### config.mk
export PLATFORM = asap7
export DESIGN_NAME = clock_edge_monitor
export DESIGN_NICKNAME = d
export VERILOG_FILES = /design/src/rtl/clock_edge_monitor.sv
export SDC_FILE = /design/constraint.sdc
export NUM_CORES = 1
export LEC_CHECK = 0
export BUFFER_PORTS_ARGS = -buffer_cell BUFx3_ASAP7_75t_R
export CAP_MARGIN = 10
export CELL_PAD_IN_SITES_DETAIL_PLACEMENT = 0
export CELL_PAD_IN_SITES_GLOBAL_PLACEMENT = 1
export CORE_MARGIN = 1
export CORE_UTILIZATION = 52
export CORNER = BC
export CTS_BUF_LIST = BUFx16f_ASAP7_75t_R
export DETAILED_ROUTE_END_ITERATION = 12
export HOLD_SLACK_MARGIN = 5.0
export PLACE_DENSITY_LB_ADDON = 0.1
export SLEW_MARGIN = 20
export SYNTH_ARGS = -nofsm -noshare
export SYNTH_HDL_FRONTEND = slang
export SYNTH_SLANG_ARGS = --single-unit
### constraint.sdc
# times in ps, capacitances in fF
create_clock -name i_clk_mhz -period 400 [get_ports i_clk_mhz]
set_input_delay 40 -clock i_clk_mhz [delete_from_list [all_inputs] [get_ports i_clk_mhz]]
set_output_delay 40 -clock i_clk_mhz [all_outputs]
set_load 0.5 [all_outputs]
### src/rtl/clock_edge_monitor.sv
// clock_edge_monitor
//   Watches a divided clock (i_clk_div) from the fast source clock domain,
//   produces per-edge strobes, measures every half period and tracks
//   whether the divided clock runs at the expected ratio (lock / loss).
//
// Ports
//   i_clk_mhz     : source clock, all logic on its rising edge
//   i_rstn_mhz    : asynchronous active-low reset
//   i_clk_div     : monitored divided clock (asynchronous)
//   i_rst_div     : active-high reset of the divided domain (asynchronous)
//   o_rise_ce     : one-cycle strobe per detected rising edge of i_clk_div
//   o_fall_ce     : one-cycle strobe per detected falling edge of i_clk_div
//   o_locked      : high while locked
//   o_lost        : high while lock has been lost
//   o_half_period : last measured half period, in i_clk_mhz cycles
//   o_loss_cnt    : number of lock losses, saturating at 255
module clock_edge_monitor #(
  parameter int unsigned par_clk_divisor = 1000,
  parameter int unsigned par_tolerance   = 2,
  parameter int unsigned par_lock_count  = 4
) (
  input  logic        i_clk_mhz,
  input  logic        i_rstn_mhz,
  input  logic        i_clk_div,
  input  logic        i_rst_div,
  output logic        o_rise_ce,
  output logic        o_fall_ce,
  output logic        o_locked,
  output logic        o_lost,
  output logic [15:0] o_half_period,
  output logic [7:0]  o_loss_cnt
);

  typedef enum logic [2:0] {
    S_RESET,
    S_ACQUIRE,
    S_CHECK,
    S_LOCKED,
    S_LOST
  } state_t;

  localparam logic [15:0] LP_HALF = 16'(par_clk_divisor / 2);
  localparam logic [15:0] LP_TOL  = 16'(par_tolerance);
  localparam logic [15:0] LP_TMO  = 16'(par_clk_divisor / 2 + par_tolerance + 1);
  localparam logic [3:0]  LP_LOCK = 4'(par_lock_count);

  logic        r_div_s1, r_div_s2, r_div_s3;
  logic        r_rst_s1, r_rst_s2;
  logic        r_det_rise, r_det_fall;
  logic        r_rise_ce, r_fall_ce;
  logic        r_locked, r_lost;
  logic [3:0]  r_good;
  logic [15:0] r_cnt;
  logic [15:0] r_half;
  logic [7:0]  r_loss;
  state_t      r_state;

  logic        w_edge;
  logic [15:0] w_dev;
  logic        w_good;
  logic        w_timeout;
  logic        w_bad;
  state_t      w_state_nxt;
  logic [3:0]  w_good_nxt;
  logic        w_loss_inc;

  // Synchronizers, edge-detect register and registered edge detection.
  // The detection register aligns the FSM, counter and strobes so that all
  // of them react 3 source edges after i_clk_div is first sampled.
  always_ff @(posedge i_clk_mhz or negedge i_rstn_mhz) begin
    if (!i_rstn_mhz) begin
      r_div_s1   <= 1'b0;
      r_div_s2   <= 1'b0;
      r_div_s3   <= 1'b0;
      r_rst_s1   <= 1'b1;
      r_rst_s2   <= 1'b1;
      r_det_rise <= 1'b0;
      r_det_fall <= 1'b0;
    end else begin
      r_div_s1   <= i_clk_div;
      r_div_s2   <= r_div_s1;
      r_div_s3   <= r_div_s2;
      r_rst_s1   <= i_rst_div;
      r_rst_s2   <= r_rst_s1;
      r_det_rise <= r_div_s2 & ~r_div_s3;
      r_det_fall <= ~r_div_s2 & r_div_s3;
    end
  end

  assign w_edge    = r_det_rise | r_det_fall;
  assign w_dev     = (r_cnt >= LP_HALF) ? (r_cnt - LP_HALF) : (LP_HALF - r_cnt);
  assign w_good    = (w_dev <= LP_TOL);
  // The counter runs past LP_TMO, so the timeout fires once per gap;
  // an edge in the same cycle wins.
  assign w_timeout = (r_cnt == LP_TMO) && !w_edge;
  assign w_bad     = (w_edge && !w_good) || w_timeout;

  always_ff @(posedge i_clk_mhz or negedge i_rstn_mhz) begin
    if (!i_rstn_mhz) begin
      r_state <= S_RESET;
      r_good  <= '0;
    end else begin
      r_state <= w_state_nxt;
      r_good  <= w_good_nxt;
    end
  end

  always_comb begin
    w_state_nxt = r_state;
    w_good_nxt  = r_good;
    w_loss_inc  = 1'b0;
    case (r_state)
      S_RESET: begin
        w_good_nxt = '0;
        if (!r_rst_s2) w_state_nxt = S_ACQUIRE;
      end
      S_ACQUIRE: begin
        if (w_edge) begin
          w_good_nxt  = '0;
          w_state_nxt = S_CHECK;
        end
      end
      S_CHECK: begin
        if (w_edge && w_good) begin
          w_good_nxt = r_good + 4'd1;
          if (r_good + 4'd1 == LP_LOCK) w_state_nxt = S_LOCKED;
        end else if (w_bad) begin
          w_good_nxt = '0;
        end
      end
      S_LOCKED: begin
        if (w_bad) begin
          w_state_nxt = S_LOST;
          w_loss_inc  = 1'b1;
        end
      end
      S_LOST: begin
        if (w_edge) begin
          w_good_nxt  = '0;
          w_state_nxt = S_CHECK;
        end
      end
      default: begin
        w_state_nxt = S_RESET;
        w_good_nxt  = '0;
      end
    endcase
    // Divided-domain reset overrides everything, including a pending loss.
    if (r_rst_s2) begin
      w_state_nxt = S_RESET;
      w_good_nxt  = '0;
      w_loss_inc  = 1'b0;
    end
  end

  // Counter restarts at 1 on an edge so its value at the next edge equals
  // the strobe-to-strobe distance.
  always_ff @(posedge i_clk_mhz or negedge i_rstn_mhz) begin
    if (!i_rstn_mhz) begin
      r_cnt     <= '0;
      r_half    <= '0;
      r_loss    <= '0;
      r_rise_ce <= 1'b0;
      r_fall_ce <= 1'b0;
      r_locked  <= 1'b0;
      r_lost    <= 1'b0;
    end else begin
      if (r_state == S_RESET)   r_cnt <= '0;
      else if (w_edge)          r_cnt <= 16'd1;
      else if (r_cnt != '1)     r_cnt <= r_cnt + 16'd1;

      if (w_edge && (r_state == S_CHECK || r_state == S_LOCKED || r_state == S_LOST))
        r_half <= r_cnt;

      if (w_loss_inc && (r_loss != '1)) r_loss <= r_loss + 8'd1;

      // Gating on the next state keeps strobes low whenever the FSM sits in S_RESET.
      r_rise_ce <= r_det_rise && (w_state_nxt != S_RESET);
      r_fall_ce <= r_det_fall && (w_state_nxt != S_RESET);
      r_locked  <= (w_state_nxt == S_LOCKED);
      r_lost    <= (w_state_nxt == S_LOST);
    end
  end

  assign o_rise_ce     = r_rise_ce;
  assign o_fall_ce     = r_fall_ce;
  assign o_locked      = r_locked;
  assign o_lost        = r_lost;
  assign o_half_period = r_half;
  assign o_loss_cnt    = r_loss;

endmodule

### asap7_excerpts/config.mk
# Some lines of asap7/config.mk
# A value set with ?= is a default, which the design's own settings replace.
export DONT_USE_CELLS          = *x1p*_ASAP7* *xp*_ASAP7*
export DONT_USE_CELLS          += SDF* ICG*
export IO_PLACER_H             ?= M4
export IO_PLACER_V             ?= M5
export MIN_ROUTING_LAYER       ?= M2
export MIN_CLK_ROUTING_LAYER   ?= M4
export MAX_ROUTING_LAYER       ?= M7
### asap7_excerpts/tech.lef
# Some lines of asap7/lef/asap7_tech_1x_201209.lef
LAYER M1
  TYPE ROUTING ;
  DIRECTION VERTICAL ;
  PITCH 0.036 ;
  WIDTH 0.018 ;
END M1
LAYER M2
  TYPE ROUTING ;
  DIRECTION HORIZONTAL ;
  WIDTH 0.018 ;
  PITCH 0.045 0.036 ;
END M2
LAYER M3
  TYPE ROUTING ;
  DIRECTION VERTICAL ;
  PITCH 0.036 ;
  WIDTH 0.018 ;
END M3
LAYER M4
  TYPE ROUTING ;
  DIRECTION HORIZONTAL ;
  PITCH 0.048 ;
  WIDTH 0.024 ;
END M4
LAYER M5
  TYPE ROUTING ;
  DIRECTION VERTICAL ;
  PITCH 0.048 ;
  WIDTH 0.024 ;
END M5
LAYER M6
  TYPE ROUTING ;
  DIRECTION HORIZONTAL ;
  PITCH 0.064 ;
  WIDTH 0.032 ;
END M6
LAYER M7
  TYPE ROUTING ;
  DIRECTION VERTICAL ;
  PITCH 0.064 ;
  WIDTH 0.032 ;
  TYPE ROUTING ;
  DIRECTION VERTICAL ;
END M7
# Some lines of asap7/lef/asap7sc7p5t_28_R_1x_220121a.lef
SITE asap7sc7p5t
  CLASS CORE ;
  SIZE 0.054 BY 0.270 ;
END asap7sc7p5t
### asap7_excerpts/setRC.tcl
# Some lines of asap7/setRC.tcl
# kohm/um and fF/um, for estimates until the routed wires are extracted.
set_layer_rc -layer M2 -resistance 4.62311E-02 -capacitance 1.84542E-01
set_layer_rc -layer M3 -resistance 3.63251E-02 -capacitance 1.53955E-01
set_layer_rc -layer M4 -resistance 2.03083E-02 -capacitance 1.89434E-01
set_layer_rc -layer M5 -resistance 1.93005E-02 -capacitance 1.71593E-01
set_layer_rc -layer M6 -resistance 1.18619E-02 -capacitance 1.76146E-01
set_layer_rc -layer M7 -resistance 1.25311E-02 -capacitance 1.47030E-01
set_wire_rc -signal -resistance 3.23151E-02 -capacitance 1.73323E-01
set_wire_rc -clock -resistance 5.13971E-02 -capacitance 1.44549E-01
### asap7_excerpts/cells.lib
/* Excerpt of the cell library that the flow read, with its values unchanged. Cells: for some kinds
   of gate, the type with the most total area after synthesis (run 1). It also covers part of the
   worst setup path after layout (run 1). Delay tables are given for some arcs of that path. Units
   and nominal conditions, the same in each file, are given once. Other cells, attributes and tables
   are omitted. */
/* asap7/lib/NLDM/asap7sc7p5t_INVBUF_RVT_FF_nldm_220122.lib.gz */
library (asap7sc7p5t_INVBUF_RVT_FF_nldm_211120) {
  delay_model : table_lookup;
  capacitive_load_unit (1,ff);
  leakage_power_unit : "1pW";
  time_unit : "1ps";
  voltage_unit : "1V";
  input_threshold_pct_fall : 50;
  input_threshold_pct_rise : 50;
  nom_temperature : 0;
  nom_voltage : 0.77;
  output_threshold_pct_fall : 50;
  output_threshold_pct_rise : 50;
  slew_lower_threshold_pct_fall : 10;
  slew_lower_threshold_pct_rise : 10;
  slew_upper_threshold_pct_fall : 90;
  slew_upper_threshold_pct_rise : 90;
  operating_conditions (PVT_0P77V_0C) {
    process : 1;
    temperature : 0;
    voltage : 0.77;
  }
  cell (INVx1_ASAP7_75t_R) {
    area : 0.04374;
    leakage_power () {
      value : 32.6162;
    }
    pin (Y) {
      direction : output;
      function : "!A";
    }
    pin (A) {
      direction : input;
      capacitance : 0.683716;
    }
  }
}
/* asap7/lib/NLDM/asap7sc7p5t_OA_RVT_FF_nldm_211120.lib.gz */
library (asap7sc7p5t_OA_RVT_FF_nldm_211120) {
  cell (OA21x2_ASAP7_75t_R) {
    area : 0.10206;
    leakage_power () {
      value : 118.393;
    }
    pin (Y) {
      direction : output;
      function : "(A1 * B) + (A2 * B)";
    }
    pin (A1) {
      direction : input;
      capacitance : 0.618357;
    }
    pin (A2) {
      direction : input;
      capacitance : 0.64849;
    }
    pin (B) {
      direction : input;
      capacitance : 0.636321;
    }
  }
}
/* asap7/lib/NLDM/asap7sc7p5t_SIMPLE_RVT_FF_nldm_211120.lib.gz */
library (asap7sc7p5t_SIMPLE_RVT_FF_nldm_250407) {
  lu_table_template (delay_template_7x7) {
    variable_1 : input_net_transition;
    variable_2 : total_output_net_capacitance;
  }
  cell (NAND2x1_ASAP7_75t_R) {
    area : 0.08748;
    cell_leakage_power : 73.0228;
    leakage_power () {
      value : 73.0228;
    }
    pin (Y) {
      direction : output;
      function : "(!A) + (!B)";
    }
    pin (A) {
      direction : input;
      capacitance : 1.07898;
    }
    pin (B) {
      direction : input;
      capacitance : 1.08055;
    }
  }
  cell (NOR2x1_ASAP7_75t_R) {
    area : 0.08748;
    pin (Y) {
      direction : output;
      function : "(!A * !B)";
      timing () {
        related_pin : "B";
        timing_sense : negative_unate;
        timing_type : combinational;
        cell_rise (delay_template_7x7) {
          index_1 ("5, 10, 20, 40, 80, 160, 320");
          index_2 ("0.72, 1.44, 2.88, 5.76, 11.52, 23.04, 46.08");
          values ( \
            "5.97304, 7.93538, 11.7201, 19.1487, 33.8854, 63.3077, 122.093", \
            "7.35075, 9.4301, 13.2457, 20.7021, 35.4657, 64.9064, 123.721", \
            "9.11875, 11.9025, 16.3684, 23.8618, 38.6546, 68.128, 126.977", \
            "11.4874, 15.1058, 20.9371, 30.0901, 45.1159, 74.5354, 133.43", \
            "14.5919, 19.3293, 27.0275, 39.0425, 57.5385, 87.6138, 146.398", \
            "18.7822, 24.9336, 34.8863, 50.7146, 75.1764, 112.421, 172.605", \
            "24.3169, 32.3296, 45.2711, 65.9873, 98.0907, 147.468, 222.148" \
          );
        }
      }
    }
    pin (A) {
      direction : input;
      capacitance : 1.08944;
    }
    pin (B) {
      direction : input;
      capacitance : 1.10419;
    }
  }
  cell (OR3x1_ASAP7_75t_R) {
    area : 0.08748;
    cell_leakage_power : 72.8067;
    leakage_power () {
      value : 72.8067;
    }
    pin (Y) {
      direction : output;
      function : "(A) + (B) + (C)";
    }
    pin (A) {
      direction : input;
      capacitance : 0.653695;
    }
    pin (B) {
      direction : input;
      capacitance : 0.613187;
    }
    pin (C) {
      direction : input;
      capacitance : 0.646268;
    }
  }
  cell (OR4x1_ASAP7_75t_R) {
    area : 0.10206;
    pin (Y) {
      direction : output;
      function : "(A) + (B) + (C) + (D)";
      timing () {
        related_pin : "A";
        timing_sense : positive_unate;
        timing_type : combinational;
        cell_fall (delay_template_7x7) {
          index_1 ("5, 10, 20, 40, 80, 160, 320");
          index_2 ("0.72, 1.44, 2.88, 5.76, 11.52, 23.04, 46.08");
          values ( \
            "21.6998, 24.5747, 29.284, 37.2037, 51.3206, 78.2612, 131.569", \
            "22.7491, 25.6279, 30.3266, 38.2458, 52.3677, 79.3021, 132.608", \
            "25.4538, 28.3186, 33.0125, 40.9382, 55.0602, 81.9959, 135.314", \
            "30.3312, 33.297, 38.0753, 46.0905, 60.2347, 87.1943, 140.498", \
            "37.6556, 40.5978, 45.3613, 53.4889, 67.9403, 95.1434, 148.431", \
            "48.9856, 52.0806, 56.9736, 65.1252, 79.5009, 106.748, 160.398", \
            "67.2928, 70.6477, 75.931, 84.2752, 98.6505, 125.812, 179.486" \
          );
        }
      }
    }
    pin (A) {
      direction : input;
      capacitance : 0.65693;
    }
    pin (B) {
      direction : input;
      capacitance : 0.613645;
    }
    pin (C) {
      direction : input;
      capacitance : 0.612334;
    }
    pin (D) {
      direction : input;
      capacitance : 0.630443;
    }
  }
  cell (XOR2x2_ASAP7_75t_R) {
    area : 0.16038;
    pin (Y) {
      direction : output;
      function : "(A * !B) + (!A * B)";
      timing () {
        related_pin : "B";
        timing_sense : non_unate;
        timing_type : combinational;
        cell_rise (delay_template_7x7) {
          index_1 ("5, 10, 20, 40, 80, 160, 320");
          index_2 ("1.44, 2.88, 5.76, 11.52, 23.04, 46.08, 92.16");
          values ( \
            "23.7563, 26.3745, 30.8549, 38.8895, 54.2573, 84.6917, 145.422", \
            "25.3921, 28.0178, 32.4869, 40.5247, 55.8974, 86.3347, 147.082", \
            "28.3523, 30.9757, 35.4471, 43.4804, 58.8523, 89.293, 150.045", \
            "32.7811, 35.3928, 39.8584, 47.8967, 63.2699, 93.7107, 154.458", \
            "39.2371, 41.8523, 46.3264, 54.3679, 69.7531, 100.177, 160.907", \
            "48.7828, 51.403, 55.8866, 63.9474, 79.327, 109.777, 170.522", \
            "63.5591, 66.2051, 70.6985, 78.7952, 94.2042, 124.651, 185.44" \
          );
        }
      }
    }
    pin (A) {
      direction : input;
      capacitance : 0.995826;
    }
    pin (B) {
      direction : input;
      capacitance : 1.08174;
    }
  }
}
/* asap7/lib/NLDM/asap7sc7p5t_SEQ_RVT_FF_nldm_220123.lib */
library (asap7sc7p5t_SEQ_RVT_FF_nldm_220123) {
  cell (DFFASRHQNx1_ASAP7_75t_R) {
    area : 0.37908;
    leakage_power () {
      value : 190.671;
    }
    pin (QN) {
      direction : output;
      function : "IQN";
    }
    pin (CLK) {
      direction : input;
      capacitance : 0.503152;
    }
    pin (D) {
      direction : input;
      capacitance : 0.623429;
    }
    pin (RESETN) {
      direction : input;
      capacitance : 0.802909;
    }
    pin (SETN) {
      direction : input;
      capacitance : 1.16446;
    }
    ff (IQN,IQNN) {
      clear : "!SETN";
      clocked_on : "CLK";
      next_state : "!D";
      preset : "!RESETN";
    }
  }
}
* Cells and area after synthesis (run 1), for the excerpt's cell types
** Cells by type
- DFFASRHQNx1 :: number 57, area of all instances 21.608 um^2
- OA21x2 :: number 27, area of all instances 2.756 um^2
- OR3x1 :: number 28, area of all instances 2.449 um^2
- INVx1 :: number 50, area of all instances 2.187 um^2
- NAND2x1 :: number 16, area of all instances 1.400 um^2
- OR4x1 :: number 12, area of all instances 1.225 um^2
- NOR2x1 :: number 11, area of all instances 0.962 um^2
- XOR2x2 :: number 4, area of all instances 0.642 um^2
- other types (25) :: number 121, area of all instances 12.932 um^2
- total :: number 326, area of all instances 46.160 um^2

* Slew, load and delay along the final worst setup path (run 1)
With extracted wires. A load is pins plus wire; the timer also models wire resistance, so a delay can differ from the table's value at that load.
** Start of the path
- Kind :: reg2reg
- Launch clock arrival :: 36.5 ps
** Arc by arc
- DFFASRHQNx1 :: pins CLK -> QN, edges rise -> fall, wire delay to the input 0.0 ps, slew at the input 8.3 ps, load capacitance 5.82 fF, cell delay 57.3 ps, arrival at the output 93.8 ps
- OR4x1 :: pins A -> Y, edges fall -> fall, wire delay to the input 0.7 ps, slew at the input 42.1 ps, load capacitance 8.08 fF, cell delay 51.7 ps, arrival at the output 146.2 ps
- OR4x1 :: pins B -> Y, edges fall -> fall, wire delay to the input 0.7 ps, slew at the input 48.5 ps, load capacitance 2.59 fF, cell delay 38.7 ps, arrival at the output 185.6 ps
- OR3x1 :: pins C -> Y, edges fall -> fall, wire delay to the input 0.1 ps, slew at the input 20.5 ps, load capacitance 3.01 fF, cell delay 29.4 ps, arrival at the output 215.1 ps
- NOR2x1 :: pins B -> Y, edges fall -> rise, wire delay to the input 0.2 ps, slew at the input 21.0 ps, load capacitance 8.64 fF, cell delay 31.1 ps, arrival at the output 246.4 ps
- AO21x2 :: pins A2 -> Y, edges rise -> rise, wire delay to the input 0.8 ps, slew at the input 59.3 ps, load capacitance 4.97 fF, cell delay 30.9 ps, arrival at the output 278.2 ps
- XOR2x2 :: pins B -> Y, edges rise -> rise, wire delay to the input 0.4 ps, slew at the input 20.4 ps, load capacitance 1.11 fF, cell delay 27.8 ps, arrival at the output 306.4 ps
- AND2x4 :: pins B -> Y, edges rise -> rise, wire delay to the input 0.0 ps, slew at the input 8.4 ps, load capacitance 0.76 fF, cell delay 13.2 ps, arrival at the output 319.6 ps
** End of the path
- Arrival time :: 319.7 ps
- Required time :: 422.8 ps
- Path slack :: 103.1 ps

==> impl_summary.txt, run 1 <==
----------------------------------------------------
[CTS]
  Clock net sink count ... 57
  Number of buffers between clock root and the deepest sink ... 2
  H-tree lvl count ... 3
  Clock transition at the register clock pins on the worst setup and hold paths after CTS ... between 8 and 9 ps
  Clock tree from TritonCTS ... done
  Worst-Skew Late Latency ... 37 ps
  Buffer type at the clock tree root ... BUFx16f_ASAP7_75t_R
  Total clock buffers created by CTS ... 9
  Total of cells resized after clock tree synthesis ... 0

[Layout]
  Post-synthesis to final-layout area growth ... 18.8%
  Footprint of the multi-input gates ... 20.4 µm²
  Post-layout net count ... 408
  Fillcell total ... 468
  Register area ... 21.6 µm²
  Non-filler instance count after layout ... approximately 480
  Share of final-layout standard cells stronger than drive strength 1 ... 30.6%
  Antenna Diode Count ... 0

[Power]
  Maximum vdd drop ... 0.00470 V
  Pwr per Cell Area ... 12700 nW/µm²
  Leakage power ... between 20 and 30 nW
  Total power ... 0.699 mW

[Detailed routing]
  Initial DRT Pass Iterations ... 3
  Final ANT Viol Nets ... 0
  Sum of routed wire length over all layers ... roughly 790 µm
  M2 layer wirelength in the final routing ... between 300 and 400 µm
  Routed vias/inst ... 6.54
  M4 layer wire length in the routed design ... 66 µm
  Violation count after the first detailed-route iteration ... 91
  Sum of M3 wire segment lengths after detailed routing ... around 370 µm
  Total via count in the routed design ... 3119
  DRC violations left ... 0
  DR WL/cell ... 1.65 µm

[STA]
  RSZ-0062 raised after global routing ... false
  Final Max Tran Viols ... 0
  Highest clock rate ... 3.37 GHz
  Tightest hold margin ... between 10 and 15 ps
  Skew final ... 3.29 ps
  Final setup violation count ... 0
  Final clock period utilization by the worst path ... 74.2%
  Headroom to the max-slew limit ... approximately three fifths
  Fin Setup TNS ... 0 ps
  Final Hold Fails ... 0
  Min Clock Period, post-route ... 297 ps
  Worst Max-Slew Pin Slew ... 129 ps

[Synth]
  Leading cell types by total area after synthesis ... DFFASRHQNx1_ASAP7_75t_R 47%, OA21x2_ASAP7_75t_R 6.0%, OR3x1_ASAP7_75t_R 5.3%
  Synth Flop Type ... DFFASRHQNx1_ASAP7_75t_R
  Library cells used by synthesis ... 33
  Largest family of logic cells by synthesized area ... simple AND/OR/NAND/NOR gates
  Register bit count reported by yosys ... 57
  Synthesized area ... between 40 and 50 µm²
  Synthesized instance count ... 326
  Leading cell type by number of instances after synthesis ... DFFASRHQNx1_ASAP7_75t_R
  Post-Synthesis Mean Instance Area ... approximately 0.14 µm²
  Area fraction in and, or, nand and nor cells after synthesis ... ~23%
  Post-synthesis share of cell area spent on xor and xnor gates ... 3.92%
  Adder and majority cell fraction of the synthesized area ... 0%
  Post-synth ARST share ... 100%
  Area fraction of the dominant cell type after synthesis ... between 40% and 50%
  Sequential area share after synthesis ... a little under half
  Library cell occupying the most area in the post-synthesis netlist ... DFFASRHQNx1_ASAP7_75t_R
  YS warnings ... 1
  Synth top cells by count ... 57 x DFFASRHQNx1_ASAP7_75t_R, 50 x INVx1_ASAP7_75t_R, 28 x OR3x1_ASAP7_75t_R
  Area fraction in compound gates after synthesis ... between 10% and 20%

[Worst setup path]
  Startpoint Class ... register
  CP endpoint ... r_cnt[5]
  Critical-path top delay cell ... DFFASRHQNx1_ASAP7_75t_R
  Data arrival time of the critical path ... about 320 ps
  Crit path kind ... reg -> reg
  CP max FO ... 11
  Worst Reg-to-Reg Cells ... 7
  Worst reg2reg setup slack ... 103 ps
  CP most frequent cell ... OR4x1_ASAP7_75t_R
  Combined buffer and inverter count along the critical path ... 0
  Beginning of the worst register-to-register path ... r_cnt[4]
  Endpoint of the most critical register-to-register path ... r_cnt[5]
  Critical path required time ... approximately 420 ps
  Crit-path max cell delay ... 57 ps
  Kind of cell with the highest combined delay on the critical path ... simple AND/OR/NAND/NOR gates
  Chain of cells forming the critical path ... OR4x1 > OR4x1 > OR3x1 > NOR2x1 > AO21x2 > XOR2x2 > AND2x4
  Launch point of the critical path ... r_cnt[4]
  Depth of the critical timing path with buffers and inverters included ... 7
  Category of the worst setup path capture point ... register

[Floorplan]
  I/O Pins ... 32
  Core Box Area ... 85.8 µm²
  Number of placement rows ... 34
  Die Span Y ... 11.4 µm
  Total Die Area ... 130 µm²
  Initial core utilization ... a little over half
  Die extent in x ... around 11 µm

[Global route]
  First-pass GRT wire length ... 1320 µm
  Vias in the first global route ... 2812
  Global-route usage over all layers ... ~7.6%
  Pin count of the biggest net entering global routing ... between 50 and 60
  Global route overflow ... 0

[Placed design]
  Number of buffers inserted by port buffering ... 31
  Post-Place Cells ... 459
  Detailed placer's ending HPWL ... roughly 570 µm
  GP Congestion ... 0.612

[Min path]
  Classification of the worst-slack hold path ... in -> reg

[Outcome]
  Outcome ... finished clean

[Run]
  Reported max-cap violation count ... 0

----------------------------------------------------
## logic make-up (layout without fill, tap and decap cells)
family | after synthesis | after routing
compound gates | 73 | 73
xor+xnor | 11 | 11
buf+inv | 72 | 99
flops | 57 | 57
other cells | 1 | 57
simple gates | 112 | 112
## metal layers
layer | track usage, % | part of all wire [%]
M2 | 19.3 | 42
M3 | 13.9 | 47
M4 | 1.68 | 8.4
M5 | 2.61 | 2.7
M6 | 0 | 0
M7 | 0 | 0
## where the power goes
part           internal [mW]  leakage [nW]  switching (mW)
clock                  0.210          3.23           0.106
sequential             0.209          6.13          0.0166
combinational         0.0929          18.5          0.0637
total                  0.513          27.8           0.186
## final cells by class
cell class,instances,share of cell area [%]
inverters,50,3.99
well taps,68,3.62
clock buffers,9,5.26
repair buffers,33,5.21
clock inverters,7,0.851
multi-input cells,196,37.1
flip-flops and latches,57,39.4
tie cells,57,4.55
## stage by stage
step	util [%]	cell area (µm²)	setup slack (ps)
floorplan	-	48.6	131
global placement	59.9	51.4	111
detailed placement	59.9	51.4	108
CTS	64.0	54.9	107
global route	64.0	54.9	95.6
finish	64.0	54.9	103
## cell usage in the layout (no fill, tap or decap)
cell and n:
AND4x2_ASAP7_75t_R 2, INVx1_ASAP7_75t_R 51, OA33x2_ASAP7_75t_R 1, AOI21x1_ASAP7_75t_R 5
AOI211x1_ASAP7_75t_R 2, XNOR2x2_ASAP7_75t_R 4, DFFASRHQNx1_ASAP7_75t_R 57, OR3x1_ASAP7_75t_R 28
XOR2x2_ASAP7_75t_R 4, AND3x1_ASAP7_75t_R 13, AO221x2_ASAP7_75t_R 1, AND5x1_ASAP7_75t_R 5
BUFx16f_ASAP7_75t_R 9, AO21x2_ASAP7_75t_R 2, XNOR2x1_ASAP7_75t_R 3, OR4x1_ASAP7_75t_R 12
OAI21x1_ASAP7_75t_R 9, AND4x1_ASAP7_75t_R 1, TIEHIx1_ASAP7_75t_R 57, AO221x1_ASAP7_75t_R 2
OA21x2_ASAP7_75t_R 27, NAND2x1_ASAP7_75t_R 16, INVx4_ASAP7_75t_R 2, OA211x2_ASAP7_75t_R 10
OA22x2_ASAP7_75t_R 2, AND5x2_ASAP7_75t_R 1, AO21x1_ASAP7_75t_R 12, OR2x2_ASAP7_75t_R 9
AND2x4_ASAP7_75t_R 2, AND2x2_ASAP7_75t_R 12, INVx2_ASAP7_75t_R 3, INVx3_ASAP7_75t_R 1
BUFx3_ASAP7_75t_R 31, BUFx2_ASAP7_75t_R 2, NOR2x1_ASAP7_75t_R 11
## worst min-delay path by stage
stage	from	to	slack, ps	depth (start not counted)
global route	i_clk_div	r_div_s1	13	2
floorplan	i_rstn_mhz	r_rst_s1	14	0
CTS	i_rst_div	r_rst_s1	13	2
global placement	r_rst_s1	r_rst_s2	31	1
detailed placement	r_div_s1	r_div_s2	31	1
finish	i_rst_div	r_rst_s1	14	2
## registers in the layout (all words and copies together) (netlist names), 2 cells and up
signal         flops
o_half_period     16
r_cnt             16
o_loss_cnt         8
r_good             4
r_state            2
## timing repair
item	CTS	global route
setup buffers	0	0
endpoints found under the hold margin	2	0
hold buffers	2	0
Power figures use the tool's default switching activity.
==> run 2: changes to the inputs <==
CORE_UTILIZATION = 48   (was 52)
clock period = 307 ps   (was 400 ps; I/O delays follow)
==> run 2 against run 1 <==
Compared with the run above:
- final area up 3.1%
- power up 33%
- final cell count up 4.4%
- die area up 6.9%
- highest routed layer unchanged
- critical path depth unchanged
- via count up 1.4%
- worst setup slack worse by 82 ps
- wire length up 5.1%
- combinational power up 32%
- first-iteration DRC count down 14%
- core utilization down 4.5 points
- critical endpoint is now o_locked
- fmax up 4.0%
==> impl_summary.txt, run 2 (synthesis results as in run 1) <==
----------------------------------------------------
[STA]
  RSZ-0062 raised after global routing ... false
  Skew final ... 6.48 ps (+3.19 ps)
  Final setup violation count ... 0 (unchanged)
  Final Hold Fails ... 0 (unchanged)
  Final clock period utilization by the worst path ... 93.0% (+19 points)
  Highest clock rate ... 3.50 GHz (+4.0%)
  Final Max Tran Viols ... 0 (unchanged)
  Worst Max-Slew Pin Slew ... 144 ps (+14.7 ps)
  Headroom to the max-slew limit ... 55.1% (-4.6 points)
  Fin Setup TNS ... 0 ps (unchanged)
  Min Clock Period, post-route ... 286 ps (-11.3 ps)

[Layout]
  Share of final-layout standard cells stronger than drive strength 1 ... 33.6% (+3.0 points)
  Post-layout net count ... 425 (+4.2%)
  Non-filler instance count after layout ... 498 (+4.4%)
  Antenna Diode Count ... 0 (unchanged)
  Register area ... 21.6 µm² (unchanged)
  Fillcell total ... 518 (+11%)
  Commonest non-fill, non-tap cells in the layout ... 57 x DFFASRHQNx1_ASAP7_75t_R, 57 x TIEHIx1_ASAP7_75t_R, 50 x INVx1_ASAP7_75t_R
  Post-synthesis to final-layout area growth ... 22.5%
  Footprint of the multi-input gates ... 20.4 µm² (unchanged)

[CTS]
  Clock transition at the register clock pins on the worst setup and hold paths after CTS ... 8 ps (about the same)
  Number of buffers between clock root and the deepest sink ... 2 (unchanged)
  Total of cells resized after clock tree synthesis ... 0 (unchanged)
  Worst-Skew Late Latency ... 39 ps (+3 ps)
  Cts hold-fix bufs ... 4 (+2)
  Total clock buffers created by CTS ... 9 (unchanged)
  Clock tree from TritonCTS ... done
  Buffer type at the clock tree root ... BUFx16f_ASAP7_75t_R
  Number of post-CTS setup repair buffers ... 0 (unchanged)
  H-tree lvl count ... 3 (unchanged)
  Clock net sink count ... 57 (unchanged)

[Worst setup path]
  CP max FO ... 17 (+6)
  Critical path required time ... 327 ps (-95 ps)
  Data arrival time of the critical path ... 306 ps (-14 ps)
  Kind of cell with the highest combined delay on the critical path ... simple AND/OR/NAND/NOR gates
  Crit path kind ... reg -> reg
  Combined buffer and inverter count along the critical path ... 0 (unchanged)
  CP most frequent cell ... OA211x2_ASAP7_75t_R
  Crit-path max cell delay ... 63 ps (+5 ps)
  Startpoint Class ... register
  Critical-path top delay cell ... DFFASRHQNx1_ASAP7_75t_R
  Category of the worst setup path capture point ... register
  Chain of cells forming the critical path ... AND4x2 > AND2x4 > OA211x2 > AND5x1 > AND5x2 > OA211x2 > OA21x2

[Detailed routing]
  Sum of routed wire length over all layers ... 828 µm (+5.1%)
  Initial DRT Pass Iterations ... 3 (unchanged)
  Routed vias/inst ... 6.35 (-2.9%)
  Final ANT Viol Nets ... 0 (unchanged)
  M2 layer wirelength in the final routing ... 345 µm (+4.9%)
  DR WL/cell ... 1.66 µm (+0.65%)
  Sum of M3 wire segment lengths after detailed routing ... 388 µm (+4.6%)
  Total via count in the routed design ... 3163 (+1.4%)
  M4 layer wire length in the routed design ... 68 µm (+3.0%)
  DRC violations left ... 0 (unchanged)
  Violation count after the first detailed-route iteration ... 78 (-14%)

[Run]
  Reported max-cap violation count ... 0 (unchanged)

[Floorplan]
  Die Span Y ... 11.8 µm (+3.4%)
  Initial core utilization ... 48.6% (-5.2 points)
  Total Die Area ... 139 µm² (+6.9%)
  Number of placement rows ... 36 (+5.9%)
  I/O Pins ... 32 (unchanged)
  Die extent in x ... 11.8 µm (+3.4%)
  Core Box Area ... 95.0 µm² (+11%)

[Global route]
  Pin count of the biggest net entering global routing ... 58 (unchanged)
  Global route overflow ... 0 (unchanged)
  Vias in the first global route ... 2904 (+3.3%)
  First-pass GRT wire length ... 1350 µm (+2.3%)
  Global-route usage over all layers ... 7.66% (+0.075 points)

[Power]
  Switching power share of the total ... 27.4% (+0.71 points)
  Portion of total power attributed to combinational logic ... 22.4% (about the same)
  Maximum vdd drop ... 0.00788 V (+68%)
  Pwr per Cell Area ... 16400 nW/µm² (+29%)
  Design internal power ... 0.674 mW (+31%)
  Clock group share of total power ... 46.0% (+0.7 points)
  Total power ... 0.928 mW (+33%)
  Leakage power ... 30.0 nW (+7.9%)
  Total net switching power ... 0.254 mW (+36%)
  Proportion of power drawn by flip-flops and latches ... 31.6% (-0.7 points)

[Placed design]
  Detailed placer's ending HPWL ... 610 µm (+7.1%)
  GP Congestion ... 0.541 (-12%)
  Post-Place Cells ... 478 (+4.1%)
  Number of buffers inserted by port buffering ... 31 (unchanged)

[Min path]
  Classification of the worst-slack hold path ... in -> async

[Outcome]
  Outcome ... finished clean

----------------------------------------------------
==> run 2: cell count changes in the layout (fill, tap and decap cells not counted) <==
cell               delta
BUFx3_ASAP7_75t_R    +15
INVx1_ASAP7_75t_R     -1
INVx5_ASAP7_75t_R     +2
BUFx2_ASAP7_75t_R     +2
INVx2_ASAP7_75t_R     -1
==> run 2: layout make-up <==
cell class	instances	area share (%)
Inverter	50	3.87
Tap cell	72	3.71
Clock buffer	9	5.11
Tie cell	57	4.41
Multi-Input combinational cell	196	36.0
Timing Repair Buffer	50	7.63
Sequential cell	57	38.2
Clock inverter	7	1.01
==> run 2: worst paths after layout <==
check | cells after the start | start | end | slack [ps]
worst max register to register | 7 | r_cnt[10] | o_locked | 21
worst min register to register | 1 | r_rst_s1 | r_rst_s2 | 31
worst max-delay path | 7 | r_cnt[10] | o_locked | 21
worst min-delay path | 1 | i_rstn_mhz | o_half_period[15] | 10
max in group asynchronous | 1 | i_rstn_mhz | r_rst_s1 | 230
min in group i_clk_mhz | 3 | i_rst_div | r_rst_s1 | 14
==> run 2: power groups by stage <==
stage | combinational, mW | sequential (mW) | clock [mW]
floorplan | 0.129 | 0.292 | 0
global placement | 0.209 | 0.297 | 0
detailed placement | 0.209 | 0.297 | 0
CTS | 0.211 | 0.294 | 0.430
global route | 0.221 | 0.296 | 0.439
finish | 0.208 | 0.294 | 0.426
==> run 2: layer usage <==
layer	up-vias	part of all wire, %	global-route usage (%)
M6	0	0	0
M2	1783	42	18.6
M5	0	3.0	2.83
M1	1223	-	-
M3	134	47	14.2
M4	23	8.2	2.27
M7	-	0	0
==> run 2: through the flow <==
step | setup WS [ps] | area [µm²] | utilization, % | hold WS, ps
after floorplan | 38.4 | 48.6 | - | 4.91
after global placement | 31.7 | 52.8 | 55.6 | 31.0
after detailed placement | 27.9 | 52.8 | 55.6 | 30.9
after CTS | 24.4 | 56.5 | 59.5 | 14.7
after global routing | 15.5 | 56.5 | 59.5 | 12.9
final | 21.4 | 56.5 | 59.5 | 9.51
==> run 3: changes to the inputs <==
MAX_ROUTING_LAYER = M5   (was unset)
==> run 3 against run 2 <==
Compared with the run above:
- clock skew rose by 0.38 ps
- fmax rose by 0.40%
- worst hold slack improved by 0.11 ps
- sequential share of layout area did not move
- final area did not move
- clock power barely moved
- die area did not move
- final cell count did not move
- global-route usage rose by 2.4 points
- combinational power barely moved
- worst setup slack improved by 1.1 ps
==> impl_summary.txt, run 3 (synthesis results as in run 1) <==
----------------------------------------------------
[STA]
  Highest clock rate ... 3.52 GHz (+0.40%)
  Final clock period utilization by the worst path ... 92.7% (-0.37 points)
  Worst Max-Slew Pin Slew ... 136 ps (-7.27 ps)
  Min Clock Period, post-route ... 284 ps (-1.15 ps)
  Final Max Tran Viols ... 0 (unchanged)
  Final Hold Fails ... 0 (unchanged)
  RSZ-0062 raised after global routing ... false
  Final setup violation count ... 0 (unchanged)
  Tightest hold margin ... 9.63 ps (+0.112 ps)
  Skew final ... 6.85 ps (+0.375 ps)
  Fin Setup TNS ... 0 ps (unchanged)
  Headroom to the max-slew limit ... 57.4% (+2.3 points)

[Detailed routing]
  Routed vias/inst ... 6.23 (-2.0%)
  DRC violations left ... 0 (unchanged)
  Initial DRT Pass Iterations ... 4 (+1)
  Final ANT Viol Nets ... 0 (unchanged)
  Violation count after the first detailed-route iteration ... 101 (+29%)
  Total via count in the routed design ... 3101 (-2.0%)
  DR WL/cell ... 1.63 µm (-1.8%)
  Sum of routed wire length over all layers ... 813 µm (-1.8%)

[Floorplan]
  Number of placement rows ... 36 (unchanged)
  Die Span Y ... 11.8 µm (unchanged)
  Die extent in x ... 11.8 µm (unchanged)
  I/O Pins ... 32 (unchanged)
  Core Box Area ... 95.0 µm² (unchanged)
  Total Die Area ... 139 µm² (unchanged)
  Initial core utilization ... 48.6% (unchanged)

[Run]
  Reported max-cap violation count ... 0 (unchanged)

[Layout]
  Antenna Diode Count ... 0 (unchanged)
  Share of final-layout standard cells stronger than drive strength 1 ... 33.6% (unchanged)
  Post-synthesis to final-layout area growth ... 22.5% (unchanged)
  Post-layout net count ... 425 (unchanged)
  Commonest non-fill, non-tap cells in the layout ... 57 x DFFASRHQNx1_ASAP7_75t_R, 57 x TIEHIx1_ASAP7_75t_R, 50 x INVx1_ASAP7_75t_R

[Worst setup path]
  CP max FO ... 17 (unchanged)
  Beginning of the worst register-to-register path ... r_cnt[10]
  Worst Reg-to-Reg Cells ... 7 (unchanged)
  Category of the worst setup path capture point ... register
  Critical path required time ... 329 ps (+2 ps)
  Startpoint Class ... register
  Worst reg2reg setup slack ... 23 ps (about the same)
  Endpoint of the most critical register-to-register path ... o_locked
  Crit path kind ... reg -> reg
  Data arrival time of the critical path ... 307 ps (about the same)

[Placed design]
  Number of buffers inserted by port buffering ... 31 (unchanged)
  GP Congestion ... 0.572 (+5.7%)
  Detailed placer's ending HPWL ... 611 µm (+0.15%)

[Global route]
  Pin count of the biggest net entering global routing ... 58 (unchanged)
  Global-route usage over all layers ... 10.0% (+2.4 points)
  Vias in the first global route ... 2881 (-0.79%)
  Global route overflow ... 0 (unchanged)
  First-pass GRT wire length ... 1360 µm (+0.22%)

[Power]
  Leakage power ... 30.0 nW (unchanged)
  Pwr per Cell Area ... 16400 nW/µm² (about the same)
  Maximum vdd drop ... 0.00720 V (-8.7%)

[Outcome]
  Outcome ... finished clean

[CTS]
  Worst-Skew Late Latency ... 39 ps (about the same)
  H-tree lvl count ... 3 (unchanged)
  Cts hold-fix bufs ... 4 (unchanged)
  Clock transition at the register clock pins on the worst setup and hold paths after CTS ... 8 ps (about the same)
  Clock net sink count ... 57 (unchanged)
  Total clock buffers created by CTS ... 9 (unchanged)
  Buffer type at the clock tree root ... BUFx16f_ASAP7_75t_R
  Number of buffers between clock root and the deepest sink ... 2 (unchanged)
  Clock tree from TritonCTS ... done
  Total of cells resized after clock tree synthesis ... 0 (unchanged)
  Number of post-CTS setup repair buffers ... 0 (unchanged)

[Min path]
  Classification of the worst-slack hold path ... in -> async

----------------------------------------------------
## run 3: cell counts in the layout (fill, tap and decap cells not counted)
No cell type changed its count.
## run 3: how the worst max path moves through the flow
stage                    from        to  slack (ps)  cells after the start
floorplan            r_cnt[5]  r_cnt[5]          38                      9
global placement    r_cnt[10]  o_locked          32                      7
detailed placement  r_cnt[10]  o_locked          28                      7
CTS                 r_cnt[10]  o_locked          25                      7
global route        r_cnt[10]  o_locked          16                      7
finish              r_cnt[10]  o_locked          23                      7
## run 3: routing by layer
layer / vias to the layer above / track usage (%) / wire length, µm
M7: - / - / 0
M6: 0 / - / 0
M5: 0 / 2.41 / 22
M4: 24 / 2.82 / 75
M3: 157 / 14.4 / 382
M2: 1696 / 18.4 / 333
M1: 1224 / - / -
## run 3: layout make-up
class | instances | area, µm²
tap | 72 | 2.10
tie | 57 | 2.49
clock buffer | 9 | 2.89
fill | 540 | 38.5
clock inverter | 7 | 0.569
sequential | 57 | 21.6
timing repair buffer | 50 | 4.32
inverter | 50 | 2.19
multi-input combinational | 196 | 20.4
## run 3: power breakdown
group | internal (mW) | switching, mW | total (mW)
clock network | 0.277 | 0.149 | 0.426
registers | 0.273 | 0.0208 | 0.293
logic | 0.124 | 0.0838 | 0.207
total | 0.674 | 0.253 | 0.927
## run 3: worst max-delay path, stage by stage (launching register included)
cell	delay (ps)
DFFASRHQNx1_ASAP7_75t_R	62
AND4x2_ASAP7_75t_R	40
AND2x4_ASAP7_75t_R	18
OA211x2_ASAP7_75t_R	19
AND5x1_ASAP7_75t_R	31
AND5x2_ASAP7_75t_R	48
OA211x2_ASAP7_75t_R	29
OA21x2_ASAP7_75t_R	16
## run 3: metrics by stage
stage	util [%]	instance area (µm²)	std cells	worst slack [ps]	power (mW)
2_1_floorplan	-	48.6	382	38.4	0.421
3_3_place_gp	55.6	52.8	478	31.6	0.506
3_5_place_dp	55.6	52.8	478	28.4	0.506
4_1_cts	59.5	56.5	498	25.2	0.934
5_1_grt	59.5	56.5	498	16.1	0.956
6_report	59.5	56.5	498	22.6	0.927
